### config.mk
export PLATFORM = asap7
export DESIGN_NAME = traffic_light_ctrl_flat
export DESIGN_NICKNAME = d
export VERILOG_FILES = /design/src/rtl/traffic_light_pkg.sv /design/src/rtl/traffic_light_ctrl_if.sv /design/src/rtl/phase_timer.sv /design/src/rtl/traffic_light_ctrl.sv /design/src/flat_wrapper.sv
export SDC_FILE = /design/constraint.sdc
export NUM_CORES = 1
export LEC_CHECK = 0
export BUFFER_PORTS_ARGS = -buffer_cell BUFx2_ASAP7_75t_R
export CORE_UTILIZATION = 49
export CORNER = TC
export DETAILED_ROUTE_END_ITERATION = 6
export PLACE_DENSITY = 0.76
export SLEW_MARGIN = 15
export SYNTH_ARGS = -nofsm -noshare
export SYNTH_HDL_FRONTEND = slang
export SYNTH_SLANG_ARGS = --single-unit
### constraint.sdc
# times in ps, capacitances in fF
create_clock -name clk -period 260 [get_ports clk]
set_input_delay 39 -clock clk [delete_from_list [all_inputs] [get_ports clk]]
set_output_delay 39 -clock clk [all_outputs]
set_load 1 [all_outputs]
### src/rtl/traffic_light_pkg.sv
`default_nettype none
// ============================================================================
// Module      : traffic_light_pkg
// Description : Lamp encodings, phase codes and phase helpers shared by the
//               intersection controller and its timer.
// Revision    : 1.0 - initial release
// ============================================================================
package traffic_light_pkg;

  localparam logic [1:0] LAMP_RED    = 2'b00;
  localparam logic [1:0] LAMP_GREEN  = 2'b01;
  localparam logic [1:0] LAMP_YELLOW = 2'b10;

  typedef enum logic [2:0] {
    HWY_G  = 3'd0,
    HWY_Y  = 3'd1,
    ALLR_1 = 3'd2,
    ST_G   = 3'd3,
    ST_Y   = 3'd4,
    ALLR_2 = 3'd5
  } state_t;

  function automatic int unsigned state_dur(input state_t s,
                                            input int unsigned t_hwy_green,
                                            input int unsigned t_st_green,
                                            input int unsigned t_yellow,
                                            input int unsigned t_allred);
    case (s)
      HWY_G:          return t_hwy_green;
      HWY_Y, ST_Y:    return t_yellow;
      ALLR_1, ALLR_2: return t_allred;
      ST_G:           return t_st_green;
      default:        return t_hwy_green;
    endcase
  endfunction

  function automatic state_t next_phase(input state_t s);
    case (s)
      HWY_G:   return HWY_Y;
      HWY_Y:   return ALLR_1;
      ALLR_1:  return ST_G;
      ST_G:    return ST_Y;
      ST_Y:    return ALLR_2;
      default: return HWY_G;
    endcase
  endfunction

  function automatic logic [1:0] hwy_lamp(input state_t s);
    case (s)
      HWY_G:   return LAMP_GREEN;
      HWY_Y:   return LAMP_YELLOW;
      default: return LAMP_RED;
    endcase
  endfunction

  function automatic logic [1:0] st_lamp(input state_t s);
    case (s)
      ST_G:    return LAMP_GREEN;
      ST_Y:    return LAMP_YELLOW;
      default: return LAMP_RED;
    endcase
  endfunction

endpackage
`default_nettype wire

### src/rtl/traffic_light_ctrl_if.sv
`default_nettype none
// ============================================================================
// Module      : traffic_light_ctrl_if
// Description : Time base, demand and lamp signals of the intersection
//               controller. Pedestrian signals exist with TRAFFIC_LIGHT_PED_EN.
// Revision    : 1.0 - initial release
// ============================================================================
interface traffic_light_ctrl_if #(
  parameter int CNT_W = 8
);
  logic             tick;
  logic             street_req;
  logic [1:0]       highway;
  logic [1:0]       street;
  logic [2:0]       phase;
  logic [CNT_W-1:0] timer;
`ifdef TRAFFIC_LIGHT_PED_EN
  logic             ped_req;
  logic             walk;

  modport master (input tick, street_req, ped_req,
                  output highway, street, phase, timer, walk);
  modport slave  (output tick, street_req, ped_req,
                  input highway, street, phase, timer, walk);
`else
  modport master (input tick, street_req,
                  output highway, street, phase, timer);
  modport slave  (output tick, street_req,
                  input highway, street, phase, timer);
`endif
endinterface
`default_nettype wire

### src/rtl/phase_timer.sv
`default_nettype none
// ============================================================================
// Module      : phase_timer
// Description : Loadable down-counter with tick enable; saturates at zero.
// Revision    : 1.0 - initial release
// ============================================================================
module phase_timer #(
  parameter int               CNT_W   = 8,
  parameter logic [CNT_W-1:0] RST_VAL = '0
) (
  input  wire logic             clk,
  input  wire logic             rst,
  input  wire logic             i_tick,
  input  wire logic             i_load,
  input  wire logic [CNT_W-1:0] i_load_val,
  output logic      [CNT_W-1:0] o_count,
  output logic                  o_zero
);

  logic [CNT_W-1:0] r_count;

  // Load wins over decrement so a phase change always starts a full interval.
  always_ff @(posedge clk) begin
    if (rst)
      r_count <= RST_VAL;
    else if (i_load)
      r_count <= i_load_val;
    else if (i_tick && (r_count != '0))
      r_count <= r_count - 1'b1;
  end

  assign o_count = r_count;
  assign o_zero  = (r_count == '0);

endmodule
`default_nettype wire

### src/rtl/traffic_light_ctrl.sv
`default_nettype none
// ============================================================================
// Module      : traffic_light_ctrl
// Description : Timed highway/street controller with all-red clearance and
//               demand-driven street service. Optional macro
//               TRAFFIC_LIGHT_PED_EN adds a pedestrian request and walk lamp.
// Revision    : 1.0 - initial release
// ============================================================================
module traffic_light_ctrl
  import traffic_light_pkg::*;
#(
  parameter int          CNT_W       = 8,
  parameter int unsigned T_HWY_GREEN = 20,
  parameter int unsigned T_ST_GREEN  = 10,
  parameter int unsigned T_YELLOW    = 3,
  parameter int unsigned T_ALLRED    = 1
) (
  input wire logic              clk,
  input wire logic              rst,
  traffic_light_ctrl_if.master  bus
);

  state_t           r_state;
  logic             r_req_pend;
  logic [1:0]       r_highway;
  logic [1:0]       r_street;
  state_t           w_next;
  logic             w_load;
  logic             w_demand;
  logic             w_zero;
  logic [CNT_W-1:0] w_timer;
  logic [CNT_W-1:0] w_load_val;

  function automatic logic [CNT_W-1:0] dur_m1(input state_t s);
    return CNT_W'(state_dur(s, T_HWY_GREEN, T_ST_GREEN, T_YELLOW, T_ALLRED) - 1);
  endfunction

`ifdef TRAFFIC_LIGHT_PED_EN
  logic r_ped_pend;
  logic r_walk;
  assign w_demand = r_req_pend | bus.street_req | r_ped_pend | bus.ped_req;
`else
  assign w_demand = r_req_pend | bus.street_req;
`endif

  always_comb begin
    w_next = r_state;
    w_load = 1'b0;
    case (r_state)
      HWY_G: begin
        if (bus.tick && w_zero && w_demand) begin
          w_next = HWY_Y;
          w_load = 1'b1;
        end
      end
      HWY_Y, ALLR_1, ST_G, ST_Y, ALLR_2: begin
        if (bus.tick && w_zero) begin
          w_next = next_phase(r_state);
          w_load = 1'b1;
        end
      end
      // Codes 6/7 recover immediately, independent of tick.
      default: begin
        w_next = HWY_G;
        w_load = 1'b1;
      end
    endcase
  end

  assign w_load_val = dur_m1(w_next);

  phase_timer #(
    .CNT_W   (CNT_W),
    .RST_VAL (CNT_W'(T_HWY_GREEN - 1))
  ) u_phase_timer (
    .clk        (clk),
    .rst        (rst),
    .i_tick     (bus.tick),
    .i_load     (w_load),
    .i_load_val (w_load_val),
    .o_count    (w_timer),
    .o_zero     (w_zero)
  );

  // Lamps are decoded from the next state so they track the state register.
  always_ff @(posedge clk) begin
    if (rst) begin
      r_state    <= HWY_G;
      r_req_pend <= 1'b0;
      r_highway  <= LAMP_GREEN;
      r_street   <= LAMP_RED;
`ifdef TRAFFIC_LIGHT_PED_EN
      r_ped_pend <= 1'b0;
      r_walk     <= 1'b0;
`endif
    end else begin
      r_state   <= w_next;
      r_highway <= hwy_lamp(w_next);
      r_street  <= st_lamp(w_next);
      if (w_load && (w_next == ST_G))
        r_req_pend <= 1'b0;
      else if (bus.street_req)
        r_req_pend <= 1'b1;
`ifdef TRAFFIC_LIGHT_PED_EN
      if (w_load && (w_next == ST_G)) begin
        r_ped_pend <= 1'b0;
        r_walk     <= r_ped_pend;
      end else begin
        if (bus.ped_req)
          r_ped_pend <= 1'b1;
        if (w_next != ST_G)
          r_walk <= 1'b0;
      end
`endif
    end
  end

  assign bus.highway = r_highway;
  assign bus.street  = r_street;
  assign bus.phase   = r_state;
  assign bus.timer   = w_timer;
`ifdef TRAFFIC_LIGHT_PED_EN
  assign bus.walk    = r_walk;
`endif

endmodule
`default_nettype wire

### src/flat_wrapper.sv
// flat-port wrapper written by rule: the top's interface ports become plain ports
module traffic_light_ctrl_flat import traffic_light_pkg::*;
#(
  parameter int          CNT_W       = 8,
  parameter int unsigned T_HWY_GREEN = 20,
  parameter int unsigned T_ST_GREEN  = 10,
  parameter int unsigned T_YELLOW    = 3,
  parameter int unsigned T_ALLRED    = 1
)
  (clk, rst, bus_tick, bus_street_req, bus_highway, bus_street, bus_phase, bus_timer);
  traffic_light_ctrl_if #(.CNT_W(CNT_W)) bus_i ();
  input wire logic clk;
  input wire logic rst;
  input wire logic [$bits(bus_i.tick)-1:0] bus_tick;
  input wire logic [$bits(bus_i.street_req)-1:0] bus_street_req;
  output wire logic [$bits(bus_i.highway)-1:0] bus_highway;
  output wire logic [$bits(bus_i.street)-1:0] bus_street;
  output wire logic [$bits(bus_i.phase)-1:0] bus_phase;
  output wire logic [$bits(bus_i.timer)-1:0] bus_timer;
  assign bus_i.tick = bus_tick;
  assign bus_i.street_req = bus_street_req;
  assign bus_highway = bus_i.highway;
  assign bus_street = bus_i.street;
  assign bus_phase = bus_i.phase;
  assign bus_timer = bus_i.timer;
  traffic_light_ctrl #(.CNT_W(CNT_W), .T_HWY_GREEN(T_HWY_GREEN), .T_ST_GREEN(T_ST_GREEN), .T_YELLOW(T_YELLOW), .T_ALLRED(T_ALLRED)) u_core (.clk(clk), .rst(rst), .bus(bus_i));
endmodule
Word-level counts from Yosys, hierarchy flattened
Cells that the tools add are included.

Register bits: 16. Input bits: 4. Output and inout port bits: 15. Logic and storage cells: 43.

Add/sub/neg operators: 2. Equal/unequal tests: 10. Multiplexer cells: 12. Bitwise gates (word level): 1. Reduce and logical (&&, ||, !) cells: 13.

Operators with widths (count): 2-to-1 mux 8 bit (2); one-hot mux 5 bit (3 select lines) (1); == test 3 x 2 -> 1 bit (second input constant) (4); == test 3 bit (second input constant) (4); one-hot mux 3 bit (4 select lines) (1); logical NOT 8 bit (1); one-hot mux 2 bit (2 select lines) (2); nonzero test 8 bit (1); subtractor 8 x 1 -> 8 bit (second input constant) (1); == test 3 x 1 -> 1 bit (second input constant) (2); logical NOT 3 bit (2); 2-to-1 mux 3 bit (2); one-hot mux 3 bit (2 select lines) (1); OR reduction 2 bit (3); subtractor 5 x 1 -> 6 bit (second input constant) (1); OR reduction 5 bit (1); logical AND 1 bit (4); 2-to-1 mux 1 bit (2); one-hot mux 1 bit (2 select lines) (1); nonzero test 2 bit (1); OR 1 bit (1).

Depth between registers and ports, before layout
Gate-level depths: netlist of the first run.

Word-level depth: 10. Mapped depth: 7. Mapped depth without buffers: 6.

Cells and area by module
From an unflattened synthesis of the first run, not the netlist that was laid out.

Cell total of the unflattened synthesis: 125. Area total of the unflattened synthesis: 15.353 um^2.

By module, submodules not included: phase_timer (times used 1, cells each 65, area each 7.859 um^2, seq. area each 2.333 um^2); traffic_light_ctrl (times used 1, cells each 60, area each 7.494 um^2, seq. area each 2.333 um^2).

Worst setup path before layout of the first run
OpenSTA, ideal clock, no wires.

Kind: register to register. From: register u_core.u_phase_timer.r_count[0] (netlist: u_core.u_phase_timer.o_count[0]). To: register u_core.u_phase_timer.r_count[3] (netlist: u_core.u_phase_timer.o_count[3]). Setup time: 21.1 ps. Data arrival time: 262.2 ps. Required time: 238.9 ps. Slack: -23.3 ps. Cell stages (with the launch flop): 8. Path buffers: 1. Clock period less this slack: 283.3 ps. Cell sequence: DFFHQNx1 AND4x2 AND3x1 BUFx6f AOI21x1 OA21x2 OR4x1 AOI211x1.

Longest elaborated chain between the ends: 10. Elaborated cells between the ends (all ways): 24. Those cells by class: add/sub (2); eq/ne (5); mux (9); reduce/logical (8).

Ends and longest elaborated chain: start, declared (line phase_timer.sv:20) `logic [CNT_W-1:0] r_count;`; start signal, assigned (line phase_timer.sv:27) `r_count <= i_load_val;`; start signal, assigned (line phase_timer.sv:29) `r_count <= r_count - 1'b1;`; logical NOT 8 bit (line phase_timer.sv:33) `assign o_zero = (r_count == '0);`; logical AND 1 bit (line traffic_light_ctrl.sv:51, traffic_light_ctrl.sv:57); logical AND 1 bit (line traffic_light_ctrl.sv:51) `if (bus.tick && w_zero && w_demand) begin`; 2-to-1 mux 3 bit (line traffic_light_ctrl.sv:51); one-hot mux 3 bit (2 select lines) (line traffic_light_ctrl.sv:49) `case (r_state)`; == test 3 x 2 -> 1 bit, or another cell as far along (line traffic_light_pkg.sv:28) `case (s)`; OR reduction 2 bit (line traffic_light_pkg.sv:28); one-hot mux 5 bit (3 select lines) (line traffic_light_pkg.sv:28); subtractor 5 x 1 -> 6 bit (line traffic_light_ctrl.sv:35) `return CNT_W'(state_dur(s, T_HWY_GREEN, T_ST_GREEN, T_YELLOW, T_ALLRED) - 1);`; 2-to-1 mux 8 bit (line phase_timer.sv:26) `else if (i_load)`.

Several ways; a longest one is shown, not always the timed one. The select of a mux whose other input is x is not followed. A chain may end at the register's enable or synchronous reset.

Worst setup path in the final report of the first run
From: register u_core.u_phase_timer.r_count[1] (netlist: u_core.u_phase_timer.o_count[1]). To: register u_core.u_phase_timer.r_count[3] (netlist: u_core.u_phase_timer.o_count[3]).

Same word-level chain as after synthesis.

==> results of run 1 <==
power by group:
group | internal, mW | total, mW | switching [mW]
clock network | 0.0189 | 0.0431 | 0.0242
registers | 0.0736 | 0.0742 | 0.000622
logic | 0.00684 | 0.0137 | 0.00688
registers in the layout, indices dropped and copies added (netlist names):
register and count:
u_core.u_phase_timer.o_count 8, u_core.bus.street 2, u_core.r_req_pend 1, u_core.bus.highway 2
u_core.bus.phase 3
synthesized netlist by cell type, drive strengths merged, types with 4 or more instances:
cell type	n
INV	21
DFFHQN	16
AND3	8
AND2	7
NAND2	7
OR3	7
OA21	6
AO21	5
AOI21	5
BUF	4
XNOR2	4
per-stage QoR:
step	hold WS, ps	instance area, um^2	TNS (ps)	cells
finish	14.8	16.4	0	174
global route	13.5	16.4	0	174
CTS	14.5	16.2	0	173
detailed placement	64.2	15.9	0	169
global placement	63.5	15.9	0	169
floorplan	58.4	12.9	-45.4	108
routing by layer:
| layer | vias to the layer above | GRT usage (%) | share of wire, % |
|---|---|---|---|
| M1 | 418 | - | - |
| M3 | 41 | 10.8 | 46 |
| M7 | - | 0 | 0 |
| M4 | 16 | 1.99 | 7.2 |
| M5 | 0 | 2.96 | 5.4 |
| M2 | 527 | 12.7 | 40 |
| M6 | 0 | 0 | 0 |
layout make-up:
type	instances	area, um^2	area share, %
multi-input combinational	67	6.97	42.5
sequential	16	4.67	28.4
timing repair buffer	30	2.42	14.8
inverter	21	0.962	5.87
tap	36	1.05	6.40
clock buffer	4	0.335	2.04
final timing paths:
check,endpoint,slack (ps),cells after the start
setup / recovery,u_core.u_phase_timer.o_count[3],7,7
hold / removal,u_core.bus.street[1],15,2
setup reg to reg,u_core.u_phase_timer.o_count[3],7,7
hold reg to reg,u_core.u_phase_timer.o_count[7],63,2
cell families after synthesis:
family / after synthesis
AOI/OAI and AO/OA: 22
xor gates and xnor gates: 4
buffers and inverters: 25
DFF: 16
and+or+nand+nor: 41
worst reg2reg max path: stages, from the launching register on:
cell,delay [ps]
DFFHQNx1,62
AND4x2,42
BUFx6f,20
NAND3x1,12
AND2x2,24
OA21x2,30
OR4x1,36
AOI211x1,15
timing repair:
item                                    in CTS  in global routing
setup buffers                                0                  1
resized for setup                            0                  2
endpoints found under the setup margin       0                  1
hold buffers                                 0                  0
==> results.toml, run 1 <==
[synth]
synth-seq-cells = 16
syn-num-nets = 112
synth_top_area_share_pct = 36.0
ys_types = 25
synthFlopType = "DFFHQNx1"
syn-instance-count = 108
yosys_warnings = 1
yosys.area_share.simple_pct = 30.1
synth_comb_area_leader = "simple AND/OR/NAND/NOR gates"
synth.largest_area_cell = "DFFHQNx1"
synth-compound-area-share_pct = 18.7
synthAdderAreaFrac_pct = 0
netlist_area_um2 = 12.9
ys_seq_area_share_pct = 36.0
syn_avg_cell_area_um2 = 0.120
synth_xor_area_share_pct = 4.95
synth_area_leaders = "DFFHQNx1 36%, INVx1 6.1%, XNOR2x2 5.0%, AND2x2 4.7%, AND3x1 4.7%"
async_flop_share_pct = 0

[setup_path]
cp-end-kind = "flop"
start_kind = "flop"
critPathBufInv = 1
path_class = "reg -> reg"
crit_family = "simple AND/OR/NAND/NOR gates"
cpPeakStageDelay_ps = 62
worst-path-max-fanout = 4
cp_cell_sequence = "AND4x2 > BUFx6f > NAND3x1 > AND2x2 > OA21x2 > OR4x1 > AOI211x1"
cp_slowest_cell = "DFFHQNx1"
reg2reg_from = "u_core.u_phase_timer.o_count[1]"
startpoint = "u_core.u_phase_timer.o_count[1]"
crit_arrival_ps = 284
crit_required_ps = 291

[timing]
relSlewSlack_pct = 81.1
setup_ws_ps = 6.98
worst_pin_slew_ps = 60.4
timing.fmax_mhz = 3950
fin_crit_ps = 253
setup_violations = 0
maxSlewViolCount = 0
finalClockSkew_ps = 3.22
rsz0062_at_grt = "false"
period_share_pct = 97.3
hold_violations = 0

[clock_tree]
cts_htree_levels = 1
clk_latency_ps = 45
clock-root-buffer = "BUFx2"
cts_tree = "built"
cts_sinks = 16
cts_buffer_depth = 2
clk_pin_slew_ps = 30
numCtsBuffers = 3

[final_layout]
layout_commonest_cell = "BUFx2"
finalNetCount = 143
nFillCells = 130
final_layout_size_suffix_gt1_share_pct = 43.5
fin_util_pct = 66.5
diodes = 0
area_growth_pct = 26.7
layout_common_cells = "21 x BUFx2, 18 x INVx1, 16 x DFFHQNx1"

[hold_path]
hp-start = "rst"
hold_path_class = "in -> reg"

[grt]
grt_pass1_wl_um = 385
grt_use_total_pct = 5.77
grt_overflow = 0
grt_max_degree = 10
first_global_vias = 955

[placement]
globalplace.congestion = 0.460
dp_slack_ps = 3.34
dp_hpwl_um = 184
port_buffers = 18

[floorplan]
rows = 18
die_h_um = 7.14
io_pins = 19
start_util_pct = 52.5
die-area_um2 = 51.0
die_w_um = 7.14
core_area_um2 = 24.7

[outcome]
status = "complete, no violations"

[drt]
drc_errors = 0
drt_iter0_drc = 16
num_vias = 1002
dr_wl_m4_um = 16
drt_pass1_iterations = 2
drtAntennaViolNets = 0
routedWlPerCell_um = 1.28
wl_m3_um = 103
via_per_inst = 5.76
routed_wl_um = 223
m2_length_um = 90

[power]
p_per_area_nw_per_um2 = 7990
power_mw = 0.131
max-vdd-ir-drop_v = 0.00381
power_leakage_nw = 17.3

[flow_run]
drv_cap = 0
Power figures use the tool's default switching activity.
==> run 2: changes to the inputs <==
--- a/config.mk
+++ b/config.mk
@@ -8,7 +8,9 @@
 export BUFFER_PORTS_ARGS = -buffer_cell BUFx2_ASAP7_75t_R
 export CORE_UTILIZATION = 49
 export CORNER = TC
+export CTS_BUF_LIST = BUFx16f_ASAP7_75t_R
 export DETAILED_ROUTE_END_ITERATION = 6
+export GPL_TIMING_DRIVEN = 1
 export PLACE_DENSITY = 0.76
 export SLEW_MARGIN = 15
 export SYNTH_ARGS = -nofsm -noshare
==> results.toml, run 2 (same netlist as run 1, synthesis figures left out) <==
[outcome]
status = "complete, no violations"

[timing]
worst_pin_slew_ps = 60.4
rsz0062_at_grt = "false"
fin_crit_ps = 252
setup_ws_ps = 8.19
hold_violations = 0
hold_ws_ps = 29.1
maxSlewViolCount = 0
setup_violations = 0
finalClockSkew_ps = 1.56
period_share_pct = 96.8
relSlewSlack_pct = 81.1
timing.fmax_mhz = 3970

[clock_tree]
cts_buffer_depth = 2
ctsHoldBuffers = 0
postCtsSetupBuffers = 0
cts-resized-gates = 0
clk_latency_ps = 36
cts_tree = "built"
cts_htree_levels = 1
clk_pin_slew_ps = 9
clock-root-buffer = "BUFx16f"
cts_sinks = 16
numCtsBuffers = 3

[setup_path]
ff2ff_path_depth = 7
cpPeakStageDelay_ps = 56
cp_slowest_cell = "DFFHQNx1"
cp-end-kind = "flop"
cp_cell_sequence = "AND4x2 > BUFx3 > NAND3x1 > AND2x2 > OA21x2 > OR4x1 > AO21x1"
critPathBufInv = 1
crit_family = "simple AND/OR/NAND/NOR gates"
crit_arrival_ps = 282
path_class = "reg -> reg"
crit_required_ps = 290
start_kind = "flop"
path_depth = 7
worst-path-max-fanout = 4

[floorplan]
io_pins = 19
start_util_pct = 52.5
core_area_um2 = 24.7
die_h_um = 7.14
die_w_um = 7.14
rows = 18
die-area_um2 = 51.0

[drt]
dr_wl_m4_um = 19
wl_m3_um = 110
routed_wl_um = 235
drt_pass1_iterations = 2
m2_length_um = 94
drt_iter0_drc = 9
via_per_inst = 5.83
num_vias = 1014
drc_errors = 0
drtAntennaViolNets = 0
routedWlPerCell_um = 1.35

[power]
combPwrFrac_pct = 6.8
p_per_area_nw_per_um2 = 11800
power_leakage_nw = 18.3
p_clk_share_pct = 55.5
swShare_pct = 19.1
p_seq_share_pct = 37.7
max-vdd-ir-drop_v = 0.00768
power.internal_mw = 0.163
power_mw = 0.201
switchingPower_mw = 0.0385

[final_layout]
fin_util_pct = 69.0
nFillCells = 133
area_growth_pct = 31.4
final_layout_size_suffix_gt1_share_pct = 42.8
largest_reg_flops = 8
layout_common_cells = "18 x INVx1, 18 x BUFx2, 16 x DFFHQNx1"
finalNetCount = 143
diodes = 0

[placement]
globalplace.congestion = 0.460
dp_slack_ps = 3.34
port_buffers = 18
dp_hpwl_um = 184

[grt]
grt_max_degree = 10
first_global_vias = 979
grt_pass1_wl_um = 402
grt_use_total_pct = 6.01
grt_overflow = 0

[hold_path]
hold_path_depth = 2
hold_path_class = "in -> reg"

[flow_run]
drv_cap = 0
-- run 2: power by group through the flow --
stage          registers (mW)  logic (mW)  clock network [mW]
2_1_floorplan          0.0779     0.00915                   0
6_report               0.0759      0.0137               0.112
3_5_place_dp           0.0775      0.0132                   0
4_1_cts                0.0760      0.0133               0.112
3_3_place_gp           0.0775      0.0131                   0
5_1_grt                0.0759      0.0145               0.115
-- run 2: path summary, 6_finish.rpt --
check,from,end,slack [ps]
min,rst,u_core.bus.phase[2],29
max reg2reg,u_core.u_phase_timer.o_count[1],u_core.u_phase_timer.o_count[0],8
min reg2reg,u_core.u_phase_timer.o_count[7],u_core.u_phase_timer.o_count[7],64
max,u_core.u_phase_timer.o_count[1],u_core.u_phase_timer.o_count[0],8
-- run 2: metrics by stage --
stage               TNS (ps)  cells  area (um^2)
finish                     0    174         17.0
global route               0    174         17.0
CTS                        0    173         16.9
detailed placement         0    169         15.9
global placement           0    169         15.9
floorplan              -45.4    108         12.9
-- run 2: area by class of cell --
| type | count | area [um^2] | share of cell area (%) |
|---|---|---|---|
| timing repair buffer | 30 | 2.36 | 13.9 |
| multi-input combinational | 67 | 6.95 | 40.9 |
| inverter | 21 | 0.962 | 5.66 |
| clock inverter | 1 | 0.0583 | 0.343 |
| sequential | 16 | 4.67 | 27.4 |
| tap | 36 | 1.05 | 6.17 |
| clock buffer | 3 | 0.962 | 5.66 |
-- run 2: per-layer routing --
metal  vias to the layer above  share of wire (%)  track usage (%)
M1                         418                  -                -
M2                         538                 40             13.0
M3                          44                 47             11.6
M4                          14                8.1             2.48
M5                           0                4.7             2.45
M6                           0                  0                0
M7                           -                  0                0
-- run 2: worst reg2reg max path, stage by stage, from the launching register on --
cell and delay [ps]:
DFFHQNx1 56, AND4x2 40, BUFx3 23, NAND3x1 13, AND2x2 24, OA21x2 30, OR4x1 39, AO21x1 22
==> run 3: changes to the inputs <==
--- a/config.mk
+++ b/config.mk
@@ -6,12 +6,14 @@
 export NUM_CORES = 1
 export LEC_CHECK = 0
 export BUFFER_PORTS_ARGS = -buffer_cell BUFx2_ASAP7_75t_R
-export CORE_UTILIZATION = 49
+export CELL_PAD_IN_SITES_DETAIL_PLACEMENT = 0
+export CELL_PAD_IN_SITES_GLOBAL_PLACEMENT = 2
+export CORE_UTILIZATION = 31
 export CORNER = TC
 export CTS_BUF_LIST = BUFx16f_ASAP7_75t_R
 export DETAILED_ROUTE_END_ITERATION = 6
 export GPL_TIMING_DRIVEN = 1
-export PLACE_DENSITY = 0.76
+export PLACE_DENSITY_LB_ADDON = 0.1
 export SLEW_MARGIN = 15
 export SYNTH_ARGS = -nofsm -noshare
 export SYNTH_HDL_FRONTEND = slang
==> results.toml, run 3 (same netlist as run 1, synthesis figures left out) <==
[final_layout]
final_layout_size_suffix_gt1_share_pct = 43.6
multi_input_area_um2 = 6.95
diodes = 0
ff_latch_area_um2 = 4.67
largest_reg_flops = 8
finalNetCount = 145
layout_common_cells = "18 x INVx1, 18 x BUFx2, 16 x DFFHQNx1"
area_growth_pct = 35.5
stdcell_area_um2 = 17.5
nFillCells = 209

[timing]
maxSlewViolCount = 0
hold_ws_ps = 29.7
hold_violations = 0
rsz0062_at_grt = "false"
finalClockSkew_ps = 1.59
fin_crit_ps = 248
setup_violations = 0
worst_pin_slew_ps = 46.5
setup_ws_ps = 11.6
timing.fmax_mhz = 4030
setup_tns_ps = 0
period_share_pct = 95.5
relSlewSlack_pct = 85.5

[drt]
via_per_inst = 5.39
routed_wl_um = 252
m2_length_um = 102
drc_errors = 0
drt_iter0_drc = 0
drtAntennaViolNets = 0
routedWlPerCell_um = 1.35
dr_wl_m4_um = 17
wl_m3_um = 119
num_vias = 1003
drt_pass1_iterations = 1

[setup_path]
endpoint = "u_core.u_phase_timer.o_count[3]"
start_kind = "flop"
path_class = "reg -> reg"
startpoint = "u_core.u_phase_timer.o_count[1]"
ff2ff_setup_slack_ps = 12
crit_required_ps = 280
crit_arrival_ps = 269
worst-path-max-fanout = 4
ff2ff_path_depth = 6
reg2reg_to = "u_core.u_phase_timer.o_count[3]"
cp-end-kind = "flop"
reg2reg_from = "u_core.u_phase_timer.o_count[1]"

[clock_tree]
postCtsSetupBuffers = 0
numCtsBuffers = 3
cts_sinks = 16
clk_pin_slew_ps = 10
cts_buffer_depth = 2
ctsHoldBuffers = 0
clock-root-buffer = "BUFx16f"
clk_latency_ps = 36
cts_htree_levels = 1
cts_tree = "built"
cts-resized-gates = 0

[placement]
dp_hpwl_um = 201
globalplace.congestion = 0.459
dp_slack_ps = 11.4
placed_cell_area_um2 = 16.5
port_buffers = 18

[floorplan]
die-area_um2 = 71.6
core_area_um2 = 39.9
die_w_um = 8.46
rows = 23
start_util_pct = 32.4
die_h_um = 8.46
io_pins = 19

[outcome]
status = "complete, no violations"

[hold_path]
hold_path_class = "in -> reg"
hold_path_depth = 2

[flow_run]
drv_cap = 0

[power]
power_mw = 0.202
max-vdd-ir-drop_v = 0.00370
power_leakage_nw = 18.9
p_per_area_nw_per_um2 = 11500

[grt]
grt_max_degree = 10
grt_pass1_wl_um = 412
grt_use_total_pct = 4.76
grt_overflow = 0
first_global_vias = 964
[run 3: cell types whose count changed in the layout (fill, tap and decap cells not counted)]
| cell | delta |
|---|---|
| BUFx3 | +1 |
| BUFx6f | +1 |
[run 3: worst max-delay path: stages, from the launching register on]
cell and delay, ps:
DFFHQNx1 54, AND4x2 43, AND3x1 34, AOI21x1 16, OA21x2 32, OR4x1 37
AOI211x1 15
[run 3: how the worst min path moves through the flow]
stage | startpoint | slack, ps | end
3_5_place_dp | u_core.u_phase_timer.o_count[7] | 64 | u_core.u_phase_timer.o_count[7]
5_1_grt | rst | 31 | u_core.bus.street[1]
6_report | rst | 30 | u_core.bus.phase[2]
3_3_place_gp | u_core.u_phase_timer.o_count[7] | 64 | u_core.u_phase_timer.o_count[7]
4_1_cts | rst | 30 | u_core.bus.street[1]
2_1_floorplan | bus_street_req | 58 | u_core.r_req_pend
[run 3: cell type report]
type | count | area share, %
well taps | 46 | 7.65
clock buffers | 3 | 5.49
flip-flops and latches | 16 | 26.6
repair buffers | 32 | 14.8
inverters | 21 | 5.49
clock inverters | 1 | 0.333
multi-input cells | 67 | 39.7
[run 3: report_power, final]
| group | switching, mW | total [mW] | internal (mW) | leakage [nW] |
|---|---|---|---|---|
| Clock | 0.0319 | 0.113 | 0.0808 | 1.59 |
| Sequential | 0.000553 | 0.0758 | 0.0752 | 3.50 |
| Combinational | 0.00705 | 0.0138 | 0.00675 | 13.8 |
| Total | 0.0395 | 0.202 | 0.163 | 18.9 |
[run 3: metrics by stage]
| stage | std cells | util, % |
|---|---|---|
| floorplan | 108 | - |
| finish | 186 | 44.0 |
| detailed placement | 182 | 41.4 |
| CTS | 186 | 44.0 |
| global route | 186 | 44.0 |
| global placement | 182 | 41.4 |
[run 3: metal layers]
| layer | track usage, % | vias up | share of wire (%) |
|---|---|---|---|
| M7 | 0 | - | 0 |
| M6 | 0 | 0 | 0 |
| M5 | 2.33 | 0 | 5.6 |
| M4 | 2.28 | 16 | 6.7 |
| M3 | 9.31 | 40 | 47 |
| M2 | 9.46 | 525 | 40 |
| M1 | - | 422 | - |
